### config.mk
export PLATFORM = asap7
export DESIGN_NAME = three_two_sched
export DESIGN_NICKNAME = d
export VERILOG_FILES = /design/src/rtl/three_two_sched_pkg.sv /design/src/rtl/rr_pick3.sv /design/src/rtl/three_two_sched.sv
export SDC_FILE = /design/constraint.sdc
export NUM_CORES = 1
export LEC_CHECK = 0
export ABC_AREA = 1
export BUFFER_PORTS_ARGS = -buffer_cell BUFx2_ASAP7_75t_R
export CELL_PAD_IN_SITES_DETAIL_PLACEMENT = 1
export CELL_PAD_IN_SITES_GLOBAL_PLACEMENT = 1
export CORE_MARGIN = 2.5
export CORE_UTILIZATION = 43
export CORNER = WC
export CTS_CLUSTER_SIZE = 16
export DETAILED_ROUTE_END_ITERATION = 8
export PLACE_DENSITY_LB_ADDON = 0.3
export SETUP_SLACK_MARGIN = 15.0
export SYNTH_ARGS = -nofsm -noshare
export SYNTH_HDL_FRONTEND = slang
export SYNTH_SLANG_ARGS = --single-unit
### constraint.sdc
# times in ps, capacitances in fF
create_clock -name CLK -period 580 [get_ports CLK]
set_input_delay 116 -clock CLK [delete_from_list [all_inputs] [get_ports CLK]]
set_output_delay 116 -clock CLK [all_outputs]
set_load 5 [all_outputs]
### src/rtl/three_two_sched_pkg.sv
// Shared constants for the three-requester, two-lane scheduler: data width,
// round-robin pointer states and lane source-index codes.
package three_two_pkg;

    localparam int DW = 2;

    localparam logic [1:0] P_X = 2'd0;
    localparam logic [1:0] P_Y = 2'd1;
    localparam logic [1:0] P_Z = 2'd2;

    // Source codes share the pointer encoding, so a granted source maps straight to a state
    localparam logic [1:0] SRC_X    = 2'd0;
    localparam logic [1:0] SRC_Y    = 2'd1;
    localparam logic [1:0] SRC_Z    = 2'd2;
    localparam logic [1:0] SRC_NONE = 2'd3;

    function automatic logic [1:0] next_ptr(input logic [1:0] p);
        case (p)
            P_X:     return P_Y;
            P_Y:     return P_Z;
            default: return P_X;
        endcase
    endfunction

    function automatic logic [1:0] onehot_to_src(input logic [2:0] oh);
        case (oh)
            3'b001:  return SRC_X;
            3'b010:  return SRC_Y;
            3'b100:  return SRC_Z;
            default: return SRC_NONE;
        endcase
    endfunction

endpackage

### src/rtl/rr_pick3.sv
// Combinational round-robin scan over three requesters starting at ptr;
// returns the first and second asserted requesters as one-hot vectors.
module rr_pick3 (
    input  logic [2:0] req,
    input  logic [1:0] ptr,
    output logic [2:0] pick1,
    output logic [2:0] pick2,
    output logic       valid1,
    output logic       valid2
);
    import three_two_pkg::*;

    logic [1:0] idx;
    logic [2:0] mask;

    // An illegal pointer value restarts the scan at X
    always_comb begin
        pick1  = 3'b000;
        pick2  = 3'b000;
        valid1 = 1'b0;
        valid2 = 1'b0;
        idx    = (ptr > P_Z) ? P_X : ptr;
        mask   = 3'b000;
        for (int k = 0; k < 3; k++) begin
            mask = 3'b001 << idx;
            if ((req & mask) != 3'b000) begin
                if (!valid1) begin
                    pick1  = mask;
                    valid1 = 1'b1;
                end else if (!valid2) begin
                    pick2  = mask;
                    valid2 = 1'b1;
                end
            end
            idx = next_ptr(idx);
        end
    end

endmodule

### src/rtl/three_two_sched.sv
// Three-requester to two-lane scheduler: round-robin picks, combinational
// grants, registered lanes with per-lane valid/ready back-pressure.
module three_two_sched #(
    parameter int DW = three_two_pkg::DW
) (
    input  logic          CLK,
    input  logic          RST,
    input  logic [2:0]    REQ,
    input  logic [DW-1:0] X,
    input  logic [DW-1:0] Y,
    input  logic [DW-1:0] Z,
    output logic [2:0]    GNT,
    output logic [DW-1:0] O1,
    output logic [DW-1:0] O2,
    output logic          V1,
    output logic          V2,
    input  logic          RDY1,
    input  logic          RDY2,
    output logic [1:0]    S1,
    output logic [1:0]    S2
);
    import three_two_pkg::*;

    logic [1:0]    ptr;
    logic [1:0]    ptr_next;
    logic [2:0]    pick1;
    logic [2:0]    pick2;
    logic          pick1_valid;
    logic          pick2_valid;
    logic          free1;
    logic          free2;
    logic          load1;
    logic          load2;
    logic [1:0]    src1;
    logic [1:0]    src2;
    logic [1:0]    last;
    logic [2:0]    gnt_raw;
    logic [DW-1:0] data1;
    logic [DW-1:0] data2;

    rr_pick3 u_pick (
        .req    (REQ),
        .ptr    (ptr),
        .pick1  (pick1),
        .pick2  (pick2),
        .valid1 (pick1_valid),
        .valid2 (pick2_valid)
    );

    // Pick 1 prefers lane 1; pick 2 is only taken when both lanes can accept
    always_comb begin
        free1   = !V1 || RDY1;
        free2   = !V2 || RDY2;
        load1   = 1'b0;
        load2   = 1'b0;
        src1    = SRC_NONE;
        src2    = SRC_NONE;
        gnt_raw = 3'b000;
        last    = ptr;
        if (pick1_valid && free1) begin
            load1   = 1'b1;
            src1    = onehot_to_src(pick1);
            gnt_raw = pick1;
            last    = src1;
            if (pick2_valid && free2) begin
                load2   = 1'b1;
                src2    = onehot_to_src(pick2);
                gnt_raw = pick1 | pick2;
                last    = src2;
            end
        end else if (pick1_valid && free2) begin
            load2   = 1'b1;
            src2    = onehot_to_src(pick1);
            gnt_raw = pick1;
            last    = src2;
        end
        ptr_next = (load1 || load2) ? next_ptr(last) : ptr;
    end

    always_comb begin
        case (src1)
            SRC_X:   data1 = X;
            SRC_Y:   data1 = Y;
            SRC_Z:   data1 = Z;
            default: data1 = '0;
        endcase
        case (src2)
            SRC_X:   data2 = X;
            SRC_Y:   data2 = Y;
            SRC_Z:   data2 = Z;
            default: data2 = '0;
        endcase
    end

    assign GNT = RST ? 3'b000 : gnt_raw;

    // A lane that drains without a reload keeps its last data but reports no source
    always_ff @(posedge CLK or posedge RST) begin
        if (RST) begin
            ptr <= P_X;
            V1  <= 1'b0;
            V2  <= 1'b0;
            O1  <= '0;
            O2  <= '0;
            S1  <= SRC_NONE;
            S2  <= SRC_NONE;
        end else begin
            ptr <= ptr_next;
            if (load1) begin
                O1 <= data1;
                S1 <= src1;
                V1 <= 1'b1;
            end else if (V1 && RDY1) begin
                V1 <= 1'b0;
                S1 <= SRC_NONE;
            end
            if (load2) begin
                O2 <= data2;
                S2 <= src2;
                V2 <= 1'b1;
            end else if (V2 && RDY2) begin
                V2 <= 1'b0;
                S2 <= SRC_NONE;
            end
        end
    end

endmodule
# Word-level counts from Yosys, hierarchy flattened
# Cells that the tools add are included.
totals:
  ff_bits: 12
  in_bits: 13
  elab_cells: 96
op_classes:
  n_lt_le_gt_ge: 1
  eq_ne: 13
  shift: 3
  n_mux: 48
  bitwise: 4
  n_reduce_logical: 20
ops:
  columns: ["operator", "count"]
  rows:
  - ["$mux 3", 14]
  - ["$mux 2", 12]
  - ["$pmux 2 s3", 4]
  - ["$mux 1", 15]
  - ["$pmux 2 s2", 3]
  - ["$eq 2x1->1 const B", 5]
  - ["$logic_not 2->1", 5]
  - ["$and 3x3->3", 3]
  - ["$reduce_bool 3->1", 3]
  - ["$shl 1x2->3 const A", 3]
  - ["$eq 3x1->1 const B", 2]
  - ["$eq 3x2->1 const B", 2]
  - ["$eq 3x3->1 const B", 2]
  - ["$logic_and 1x1->1", 5]
  - ["$eq 2x2->1 const B", 2]
  - ["$reduce_bool 2->1", 2]
  - ["$logic_or 1x1->1", 3]
  - ["$or 3x3->3", 1]
  - ["$gt 2x2->1 const B", 1]
  - ["$logic_not 1->1", 2]

# Longest topological paths before layout
# Gate-level depths: netlist of run 1.
logic_depth:
  depth_word: 17
  mapped_depth: 15

# Cells and area by module
# Synthesis of run 1 repeated with hierarchy kept, for this count alone.
hier_totals:
  cells_unflattened: 185
  hier_area_um2: 21.608
by_module_without_submodules:
  columns: ["module", "n_inst", "cells_each", "area_each_um2", "seq_area_each_um2"]
  rows:
  - ["three_two_sched", 1, 124, 15.149, 4.549]
  - ["rr_pick3", 1, 61, 6.459, 0.000]

# Worst setup path before layout of run 1
# No wires, ideal clock.
synth_path:
  kind: "reg2out"
  from: "reg ptr[1]"
  to: "out GNT[2]"
  arrival_ps: 465.1
  required_time_ps: 464.0
  slack_ps: -1.1
  path_stages_with_launch: 10
  n_path_buf: 1
  path_cell_list: "DFFASRHQNx1 BUFx6f XOR2x2 NOR2x2 NOR2x2 AOI21x1 NAND3x2 INVx4 NAND2x1 AOI21x1"
synth_via:
  elab_chain_len: 15
  word_cells_on_any_way: 42
  cone_classes: "order compare (1); eq/ne (2); shift (3); mux (24); bitwise (4); reduce/logical (8)"
synth_lines:
  columns: ["element", "line_no", "source"]
  rows:
  - ["start, declared", "three_two_sched.sv:24", "logic [1:0] ptr;"]
  - ["start signal, assigned", "three_two_sched.sv:108", "ptr <= ptr_next;"]
  - ["$gt 2x2->1", "rr_pick3.sv:22", "idx = (ptr > P_Z) ? P_X : ptr;"]
  - ["$mux 2 (*)", "rr_pick3.sv:22", null]
  - ["$eq 2x1->1 (tied with other cells)", "three_two_sched_pkg.sv:18", "case (p)"]
  - ["$pmux 2 s2 / $and 3x3->3 (equally long branches)", "three_two_sched_pkg.sv:18, rr_pick3.sv:26", null]
  - ["$shl 1x2->3 / $reduce_bool 3->1 (equally long branches)", "rr_pick3.sv:25, rr_pick3.sv:26", null]
  - ["$and 3x3->3 / $mux 1 (equally long branches)", "rr_pick3.sv:26", "if ((req & mask) != 3'b000) begin"]
  - ["$reduce_bool 3->1 (tied with other cells)", "rr_pick3.sv:26", null]
  - ["$mux 3 / $mux 1 (equally long branches)", "rr_pick3.sv:26", null]
  - ["$mux 3", "rr_pick3.sv:30", "end else if (!valid2) begin"]
  - ["$mux 3", "rr_pick3.sv:27", "if (!valid1) begin"]
  - ["$mux 3", "rr_pick3.sv:26", null]
  - ["$or 3x3->3", "three_two_sched.sv:68", "gnt_raw = pick1 | pick2;"]
  - ["$mux 3", "three_two_sched.sv:65", "if (pick2_valid && free2) begin"]
  - ["$mux 3 (*)", "three_two_sched.sv:60", "if (pick1_valid && free1) begin"]
  - ["$mux 3 (*)", "three_two_sched.sv:95", "assign GNT = RST ? 3'b000 : gnt_raw;"]
  - ["end, declared", "three_two_sched.sv:12", "output logic [2:0] GNT,"]
# Mark *: on every way between the ends. The rest lies on a longest branch, timed or not.

# Worst setup path in the final report of run 1
# Same ends and word-level chain as after synthesis.

==> impl_metrics.env, run 1 <==
export IMPL_status="complete, but fails checks"
export IMPL_violations="setup timing"
export IMPL_instances_no_fill=309
export IMPL_ys_ff_latch=12
export IMPL_seq_area_frac_synth=0.2316
export IMPL_path_class="flip-flop to primary output"
export IMPL_synth_avg_cell_area_um2=0.1135
export IMPL_wl_per_cell_um=2.019
export IMPL_regToRegSetupSlack_ps=-31
export IMPL_grt_pass1_wl_um=949
export IMPL_first_global_vias=1797
export IMPL_mostFrequentLayoutCell="BUFx2"
export IMPL_num_vias=1771
export IMPL_clock_sinks=12
export IMPL_arrival_ps=532
export IMPL_power_mw=0.3008
export IMPL_dp_cells=287
export IMPL_num_antenna_cells=0
export IMPL_critPathSlowestCell="DFFASRHQNx1"
export IMPL_r2r_end="S2[1]"
export IMPL_synth_area_leader_cell="DFFASRHQNx1"
export IMPL_ys_warn_count=1
export IMPL_io_buffers=25
export IMPL_skew_ps=6.700
export IMPL_ir_drop_mv=1.862
export IMPL_die_height_um=11.76
export IMPL_htree_levels=1
export IMPL_drc=0
export IMPL_leakage_nw=283.0
export IMPL_ios=26
export IMPL_wl_m2_um=213
export IMPL_setup_viol=6
export IMPL_maxCapViolations=0
export IMPL_cp_max_fo=5
export IMPL_dr_pass1_iters=3
export IMPL_clk_latency_ps=62
export IMPL_antenna_left=0
export IMPL_rsz0062_at_grt="yes"
export IMPL_cpMostUsedCell="OAI21x1"
export IMPL_gp_congestion=0.5434
export IMPL_track_usage=0.05459
export IMPL_cts_buffer_depth=2
export IMPL_wirelength_um=624
export IMPL_powerDensity_nw_per_um2=10690
export IMPL_nFillCells=382
export IMPL_finalMaxSlewViolations=0
export IMPL_finalHoldViolCount=0
export IMPL_min_path_type="input pin to flip-flop"
export IMPL_r2r_cells=13
export IMPL_finalSetupTns_ps=-285.1
export IMPL_m4WireLength_um=36
export IMPL_dp_hpwl_um=467.2
export IMPL_layout_min_cycle_time_ps=647.9
export IMPL_grt_max_degree=13
export IMPL_r2r_start="ptr[1]"
export IMPL_wl_m3_um=352
export IMPL_drt_iter0_markers=41
export IMPL_design_area_um2=28.14
export IMPL_hold_path_end="O2[1]"
export IMPL_worst_setup_path_start_kind="flip-flop"
export IMPL_synthDistinctLibCells=28
export IMPL_clk_pin_slew_worst_paths_ps=38
export IMPL_syn_inst=173
export IMPL_die_width_um=11.76
export IMPL_rows=24
export IMPL_finalCritPeriodShare=1.117
export IMPL_critPathBufInv=2
export IMPL_min_from="Y[1]"
export IMPL_crit_chain="XOR2x2 -> NOR2x2 -> NOR2x2 -> BUFx6f -> OAI21x1 -> OAI21x1 -> OAI21x1 -> NAND2x1 -> AOI21x1 -> BUFx3"
export IMPL_die_area_um2=138.3
export IMPL_drive_gt1_frac=0.4253
export IMPL_cts_buffers=3
export IMPL_synthTopCellsByArea="DFFASRHQNx1 (23%), NAND2x1 (9.8%), INVx1 (8.9%)"
export IMPL_max_freq_mhz=1544
export IMPL_ys_flop_type="DFFASRHQNx1"
export IMPL_synth_area_um2=19.64
export IMPL_worstMarginPinSlew_ps=188.4
export IMPL_core_region_area_um2=43.39
export IMPL_root_buffer="BUFx2"
export IMPL_cp_end_kind="primary output"
export IMPL_cpPeakStageDelay_ps=121
export IMPL_async_flop_share=1.000
export IMPL_whs_path_depth=3
export IMPL_synth_top_area_frac=0.2316
export IMPL_critPathRequiredTime_ps=464
export IMPL_cp_top_family="flip-flops"
export IMPL_cts_tree="built"
export IMPL_place_area_um2=25.41
export IMPL_vias_per_cell=5.731
export IMPL_grt_overflow_total=0
export IMPL_initial_core_util=0.4526
export IMPL_fin_nets=275
export IMPL_final_cell_mix="BUFx2 (66), INVx1 (37), NAND2x1 (18)"
export IMPL_relSlewSlack=0.4113
export IMPL_area_growth_pct=43.28
export IMPL_setup_ws_ps=-67.85
cells in the mapped netlist, types with 2 or more instances:
cell type and n:
INVx1 40, NAND2x1 22, AOI21x1 15, OAI21x1 14
DFFASRHQNx1 12, NOR2x1 11, AND2x2 6, NAND3x1 6
NOR3x1 6, AND3x1 5, AO21x1 4, NOR2x2 4
OR3x1 4, AND4x1 3, OA22x2 3, AO221x1 2
BUFx6f 2, INVx2 2, OA21x2 2, OAI22x1 2
worst min-delay path: cells and delay by family:
| family | cells | cell delay (ps) |
|---|---|---|
| AO/OA/AOI/OAI | 2 | 33 |
| buffers and inverters | 1 | 26 |
report_power, final:
| group | internal [mW] | total (mW) | switching (mW) | leakage (nW) |
|---|---|---|---|---|
| Clock | 0.00864 | 0.0151 | 0.00648 | 6.13 |
| Combinational | 0.101 | 0.247 | 0.146 | 247 |
| Sequential | 0.0331 | 0.0391 | 0.00594 | 30.3 |
stage by stage:
stage	hold WS (ps)	utilization	setup slack (ps)
final	84.99	0.6485	-67.85
after global placement	102.5	0.5857	-1.740
after detailed placement	105.4	0.5857	-13.05
after CTS	85.60	0.6378	-58.31
after floorplan	103.4	-	-1.129
after global routing	84.30	0.6485	-86.49
final cells by class:
type                    instances  area, um^2  area share
multi-input cells             113       13.28      0.4720
repair buffers                 76       5.905      0.2098
flip-flops and latches         12       4.549      0.1617
inverters                      44       2.085     0.07409
well taps                      48       1.400     0.04974
tie cells                      12      0.5249     0.01865
clock buffers                   4      0.3937     0.01399
routing by layer:
layer / part of all wire / vias to the layer above / track usage
M3: 0.56 / 71 / 0.1293
M6: 0 / 0 / 0
M2: 0.34 / 970 / 0.1015
M4: 0.058 / 15 / 0.01105
M5: 0.035 / 0 / 0.01812
M7: 0 / - / 0
M1: - / 715 / -
worst max path at each step:
| stage | start | endpoint | slack, ps | cells after the start |
|---|---|---|---|---|
| after floorplan | ptr[1] | GNT[2] | -1 | 9 |
| final | ptr[1] | GNT[2] | -68 | 10 |
| after global routing | ptr[0] | GNT[1] | -86 | 10 |
| after CTS | ptr[1] | GNT[2] | -58 | 10 |
| after detailed placement | ptr[1] | GNT[2] | -13 | 10 |
| after global placement | ptr[1] | GNT[0] | -2 | 9 |
kinds of logic (layout without fill, tap and decap cells):
| group | Yosys count | after routing | synth area share |
|---|---|---|---|
| other cells | 1 | 12 | 0.002227 |
| xor+xnor | 1 | 1 | 0.008166 |
| flops | 12 | 12 | 0.2316 |
| compound gates | 43 | 43 | 0.2584 |
| simple gates | 69 | 69 | 0.3779 |
| buf+inv | 47 | 124 | 0.1218 |
what timing repair did:
item | CTS | global route
endpoints found under the setup margin | 8 | 10
setup buffers | 13 | 5
resized for setup | 18 | 6
pin swaps | 17 | 2
hold buffers | 0 | 0
registers in the layout, indices dropped and copies added, names as in the netlist:
name	count
O1	2
O2	2
S1	2
S2	2
ptr	2
V1	1
V2	1
(Power assumes the default switching activity.)
==> inputs of run 2 (changes only) <==
Settings changed: CORE_UTILIZATION 43 to 44, SYNTH_HIERARCHICAL set to 1, SYNTH_MINIMUM_KEEP_SIZE set to 0.
==> impl_metrics.env, run 2 <==
export IMPL_status="complete, but fails checks"
export IMPL_violations="setup timing"
export IMPL_cp_end_kind="primary output"
export IMPL_ys_flop_type="DFFASRHQNx1"
export IMPL_skew_ps=4.801
export IMPL_rsz0062_at_grt="yes"
export IMPL_initial_core_util=0.4595
export IMPL_ios=26
export IMPL_fin_util=0.6679
export IMPL_ys_warn_count=33
export IMPL_io_buffers=25
export IMPL_relSlewSlack=0.6576
export IMPL_htree_levels=1
export IMPL_num_antenna_cells=0
export IMPL_die_area_um2=144.2
export IMPL_whs_path_depth=2
export IMPL_track_usage=0.05733
export IMPL_synthDistinctLibCells=34
export IMPL_gp_congestion=0.5456
export IMPL_root_buffer="BUFx2"
export IMPL_max_freq_mhz=1505
export IMPL_wl_m3_um=390
export IMPL_vias_per_cell=6.179
export IMPL_num_vias=2033
export IMPL_crit_path_end="GNT[1]"
export IMPL_die_height_um=12.01
export IMPL_cts_buffers=3
export IMPL_r2r_cells=18
export IMPL_path_class="flip-flop to primary output"
export IMPL_drt_iter0_markers=33
export IMPL_dr_pass1_iters=4
export IMPL_cpPeakStageDelay_ps=101
export IMPL_cp_max_fo=5
export IMPL_power_mw=0.3125
export IMPL_synth_area_um2=21.61
export IMPL_synthTopCellsByArea="DFFASRHQNx1 (21%), NOR2x1 (8.9%), OAI21x1 (7.0%)"
export IMPL_cp_top_family="simple AND/OR/NAND/NOR gates"
export IMPL_syn_inst=185
export IMPL_leakage_nw=359.4
export IMPL_cts_buffer_depth=2
export IMPL_antenna_left=0
export IMPL_area_growth_pct=45.34
export IMPL_synth_top_area_frac=0.2105
export IMPL_arrival_ps=549
export IMPL_finalHoldViolCount=0
export IMPL_core_region_area_um2=47.02
export IMPL_r2r_start="ptr[1]"
export IMPL_drive_gt1_frac=0.5090
export IMPL_critPathRequiredTime_ps=464
export IMPL_layout_min_cycle_time_ps=664.7
export IMPL_wl_m2_um=260
export IMPL_finalMaxSlewViolations=0
export IMPL_crit_chain="INVx2 -> INVx4 -> NOR2x2 -> NAND2x2 -> NAND2x1 -> NOR2x1 -> AO21x2 -> OAI21x1 -> OAI21x1 -> INVx2 -> AO32x1 -> AND2x2 -> BUFx6f"
export IMPL_setup_ws_ps=-84.66
export IMPL_clk_pin_slew_worst_paths_ps=43
export IMPL_regToRegSetupSlack_ps=-76
export IMPL_min_path_type="input pin to flip-flop"
export IMPL_worst_setup_path_start_kind="flip-flop"
export IMPL_holdBufCountCts=0
export IMPL_startpoint="ptr[1]"
export IMPL_synth_avg_cell_area_um2=0.1168
export IMPL_pre_cts_ws_ps=-47.93
export IMPL_cp_depth=13
export IMPL_wirelength_um=721
export IMPL_die_width_um=12.01
export IMPL_synth_area_leader_cell="DFFASRHQNx1"
export IMPL_grt_overflow_total=0
export IMPL_clock_sinks=12
export IMPL_r2r_end="ptr[1]"
export IMPL_rows=25
export IMPL_yosysMostFrequentCell="INVx1"
export IMPL_clk_latency_ps=65
export IMPL_maxCapViolations=0
export IMPL_cts_tree="built"
export IMPL_dp_hpwl_um=512.2
export IMPL_finalCritPeriodShare=1.146
export IMPL_ir_drop_mv=1.966
export IMPL_grt_pass1_wl_um=1083
export IMPL_async_flop_share=1.000
export IMPL_fin_nets=293
export IMPL_grt_max_degree=13
export IMPL_ys_ff_latch=12
export IMPL_worstMarginPinSlew_ps=109.6
export IMPL_critPathBufInv=4
export IMPL_setup_viol=10
export IMPL_finalSetupTns_ps=-617.0
export IMPL_final_cell_mix="BUFx2 (58), INVx1 (28), NOR2x1 (19), BUFx3 (19), OAI21x1 (13)"
export IMPL_seq_area_frac_synth=0.2105
export IMPL_drc=0
export IMPL_mostFrequentLayoutCell="BUFx2"
export IMPL_synth_common_cells="INVx1 (34), NOR2x1 (22), NAND2x1 (17), OAI21x1 (13)"
export IMPL_first_global_vias=2037
export IMPL_critPathSlowestCell="DFFASRHQNx1"
export IMPL_powerDensity_nw_per_um2=9949
export IMPL_m4WireLength_um=56
export IMPL_wl_per_cell_um=2.191
run 2: cell types whose count changed after synthesis, moves of 3 or more:
cell     previous run  this run
NAND2x2             0         5
NOR2x1             11        22
AO21x1              4         7
AND4x1              3         0
BUFx4f              0         3
AOI21x1            15        12
NAND2x1            22        17
INVx1              40        34
XOR2x2              1         4
run 2: cells by family (layout without fill, tap and decap cells):
logic type      Yosys count  in the layout  synth area share
other cells               1             12          0.002024
compound gates           44             44            0.2328
flops                    12             12            0.2105
simple gates             78             78            0.3954
buf+inv                  46            129            0.1296
xor+xnor                  4              4           0.02969
run 2: power by group:
group	total (mW)	internal, mW	switching [mW]
registers	0.0340	0.0300	0.00394
logic	0.262	0.118	0.144
clock network	0.0166	0.00866	0.00788
total	0.312	0.156	0.156
run 2: layer usage:
metal / global-route usage / vias to the layer above / share of wire
M7: 0 / - / 0
M6: 0 / 0 / 0
M1: - / 764 / -
M4: 0.01838 / 19 / 0.078
M5: 0.01241 / 0 / 0.019
M3: 0.1311 / 118 / 0.54
M2: 0.1116 / 1132 / 0.36
run 2: what timing repair did:
item                                    4_1_cts  5_1_grt
endpoints found under the hold margin         0        0
resized for setup                            33       23
endpoints found under the setup margin       14       14
setup buffers                                15       12
pin swaps                                    14       23
run 2: layout make-up:
class                      instances  area (um^2)
multi-input combinational        126        15.06
tap                               50        1.458
timing repair buffer              86        7.421
tie                               12       0.5249
sequential                        12        4.549
fill                             399        15.62
clock buffer                       4       0.3937
inverter                          39        1.997
run 2: worst min path at each step:
stage / slack, ps / startpoint / end
after floorplan: 98 / V2 / V2
after global placement: 101 / O2[1] / O2[1]
after detailed placement: 102 / O2[0] / O2[0]
after CTS: 69 / RDY2 / V2
after global routing: 69 / RDY2 / V2
final: 69 / RDY2 / V2
run 2: per-stage QoR:
stage               cell area [um^2]  instances  hold WS, ps
floorplan                      22.29        196        97.72
global placement               27.94        307        101.5
detailed placement             27.94        307        102.3
CTS                            30.21        325        69.48
global route                   31.41        329        68.64
finish                         31.41        329        69.28
==> inputs of run 3 (changes only) <==
Settings changed: CORE_UTILIZATION 44 to 30.
==> impl_metrics.env, run 3 (same netlist as run 2, synthesis figures left out) <==
export IMPL_status="complete, but fails checks"
export IMPL_violations="setup timing"
export IMPL_crit_chain="INVx2 -> XOR2x2 -> NOR2x2 -> NOR2x2 -> AO21x2 -> OAI21x1 -> OAI21x1 -> INVx2 -> AO32x1 -> AND2x2 -> BUFx4f"
export IMPL_instances_no_fill=339
export IMPL_hold_ws_ps=69.35
export IMPL_vias_per_cell=5.327
export IMPL_critPathBufInv=3
export IMPL_worstMarginPinSlew_ps=100.2
export IMPL_holdBufCountCts=0
export IMPL_initial_core_util=0.3167
export IMPL_clk_pin_slew_worst_paths_ps=41
export IMPL_root_buffer="BUFx2"
export IMPL_grt_overflow_total=0
export IMPL_critPathRequiredTime_ps=464
export IMPL_die_height_um=13.49
export IMPL_r2r_start="ptr[0]"
export IMPL_drc=0
export IMPL_ir_drop_mv=1.781
export IMPL_max_freq_mhz=1559
export IMPL_clock_sinks=12
export IMPL_cp_top_family="compound AO/OA/AOI/OAI gates"
export IMPL_setup_viol=7
export IMPL_die_area_um2=181.9
export IMPL_arrival_ps=526
export IMPL_num_vias=1806
export IMPL_min_from="RDY2"
export IMPL_finalMaxSlewViolations=0
export IMPL_core_region_area_um2=68.23
export IMPL_area_growth_pct=45.81
export IMPL_setup_ws_ps=-61.60
export IMPL_clk_latency_ps=63
export IMPL_ios=26
export IMPL_drive_gt1_frac=0.4875
export IMPL_num_antenna_cells=0
export IMPL_rows=30
export IMPL_path_class="flip-flop to primary output"
export IMPL_layout_min_cycle_time_ps=641.6
export IMPL_fin_util=0.4618
export IMPL_skew_ps=5.727
export IMPL_drt_iter0_markers=33
export IMPL_grt_max_degree=13
export IMPL_htree_levels=1
export IMPL_hold_path_end="V2"
export IMPL_finalHoldViolCount=0
export IMPL_antenna_left=0
export IMPL_dp_hpwl_um=466.3
export IMPL_regToRegSetupSlack_ps=-33
export IMPL_cp_end_kind="primary output"
export IMPL_track_usage=0.03760
export IMPL_grt_pass1_wl_um=886
export IMPL_relSlewSlack=0.6869
export IMPL_r2r_cells=16
export IMPL_cp_max_fo=5
export IMPL_die_width_um=13.49
export IMPL_wl_m3_um=278
export IMPL_maxCapViolations=0
export IMPL_critPathSlowestCell="DFFASRHQNx1"
export IMPL_dp_cells=326
export IMPL_powerDensity_nw_per_um2=9208
export IMPL_wl_per_cell_um=1.596
export IMPL_cts_buffer_depth=2
export IMPL_rsz0062_at_grt="yes"
export IMPL_cts_tree="built"
export IMPL_min_path_type="input pin to flip-flop"
export IMPL_fin_nets=293
export IMPL_worst_setup_path_start_kind="flip-flop"
export IMPL_pre_cts_ws_ps=-32.63
export IMPL_finalCritPeriodShare=1.106
export IMPL_wirelength_um=541
export IMPL_first_global_vias=1832
export IMPL_wl_m2_um=215
export IMPL_r2r_end="O2[1]"
export IMPL_mostFrequentLayoutCell="BUFx2"
export IMPL_m4WireLength_um=30
export IMPL_cts_buffers=3
export IMPL_gp_congestion=0.5195
export IMPL_final_cell_mix="BUFx2 (62), INVx1 (29), NOR2x1 (22)"
export IMPL_dr_pass1_iters=3
export IMPL_top_layer_used="M5"
export IMPL_leakage_nw=358.9
export IMPL_io_buffers=25
export IMPL_cpPeakStageDelay_ps=91
export IMPL_whs_path_depth=2
## run 3: cell count changes in the layout (fill, tap and decap cells not counted), moves of 2 or more
cell / before / now
INVx4: 1 / 3
NOR2x1: 19 / 22
NAND2x2: 12 / 9
NOR2x2: 8 / 5
NAND2x1: 10 / 13
INVx2: 7 / 5
BUFx2: 58 / 62
NOR3x1: 7 / 5
BUFx3: 19 / 14
NOR3x2: 0 / 2
## run 3: how the worst max path moves through the flow
stage | start | to | slack [ps] | cells after the start
floorplan | ptr[1] | O2[0] | -15 | 15
finish | ptr[0] | GNT[2] | -62 | 11
global route | ptr[0] | GNT[0] | -90 | 11
detailed placement | ptr[0] | O2[0] | -33 | 14
global placement | ptr[0] | GNT[2] | -28 | 11
CTS | ptr[0] | GNT[0] | -68 | 12
## run 3: cell type report
type | instances | area [um^2]
Tie cell | 12 | 0.5249
Clock buffer | 4 | 0.3937
Tap cell | 60 | 1.750
Sequential cell | 12 | 4.549
Inverter | 39 | 1.997
Timing Repair Buffer | 86 | 7.392
Fill cell | 507 | 36.73
Multi-Input combinational cell | 126 | 14.90
## run 3: stage by stage
step	TNS [ps]	area, um^2	total power, mW
4_1_cts	-349.8	31.33	0.2887
3_3_place_gp	-201.5	29.00	0.2475
5_1_grt	-551.2	31.51	0.3040
2_1_floorplan	-64.61	22.29	0.1930
3_5_place_dp	-231.6	29.00	0.2491
6_report	-295.3	31.51	0.2901
## run 3: repair_timing
item / CTS / global route
pin swaps: 18 / 13
resized for setup: 34 / 8
setup buffers: 10 / 0
setup endpoints to repair: 13 / 13
## run 3: layer usage
metal / GRT usage / up-vias
M7: 0 / -
M5: 0.01092 / 0
M4: 0.01050 / 15
M3: 0.08179 / 50
M6: 0 / 0
M1: - / 764
M2: 0.07719 / 977
## run 3: report_power, final
part | total (mW) | switching (mW) | leakage (nW) | internal [mW]
registers | 0.0336 | 0.00353 | 30.7 | 0.0301
clock network | 0.0157 | 0.00703 | 6.13 | 0.00865
logic | 0.241 | 0.131 | 322 | 0.109
total | 0.290 | 0.142 | 359 | 0.148
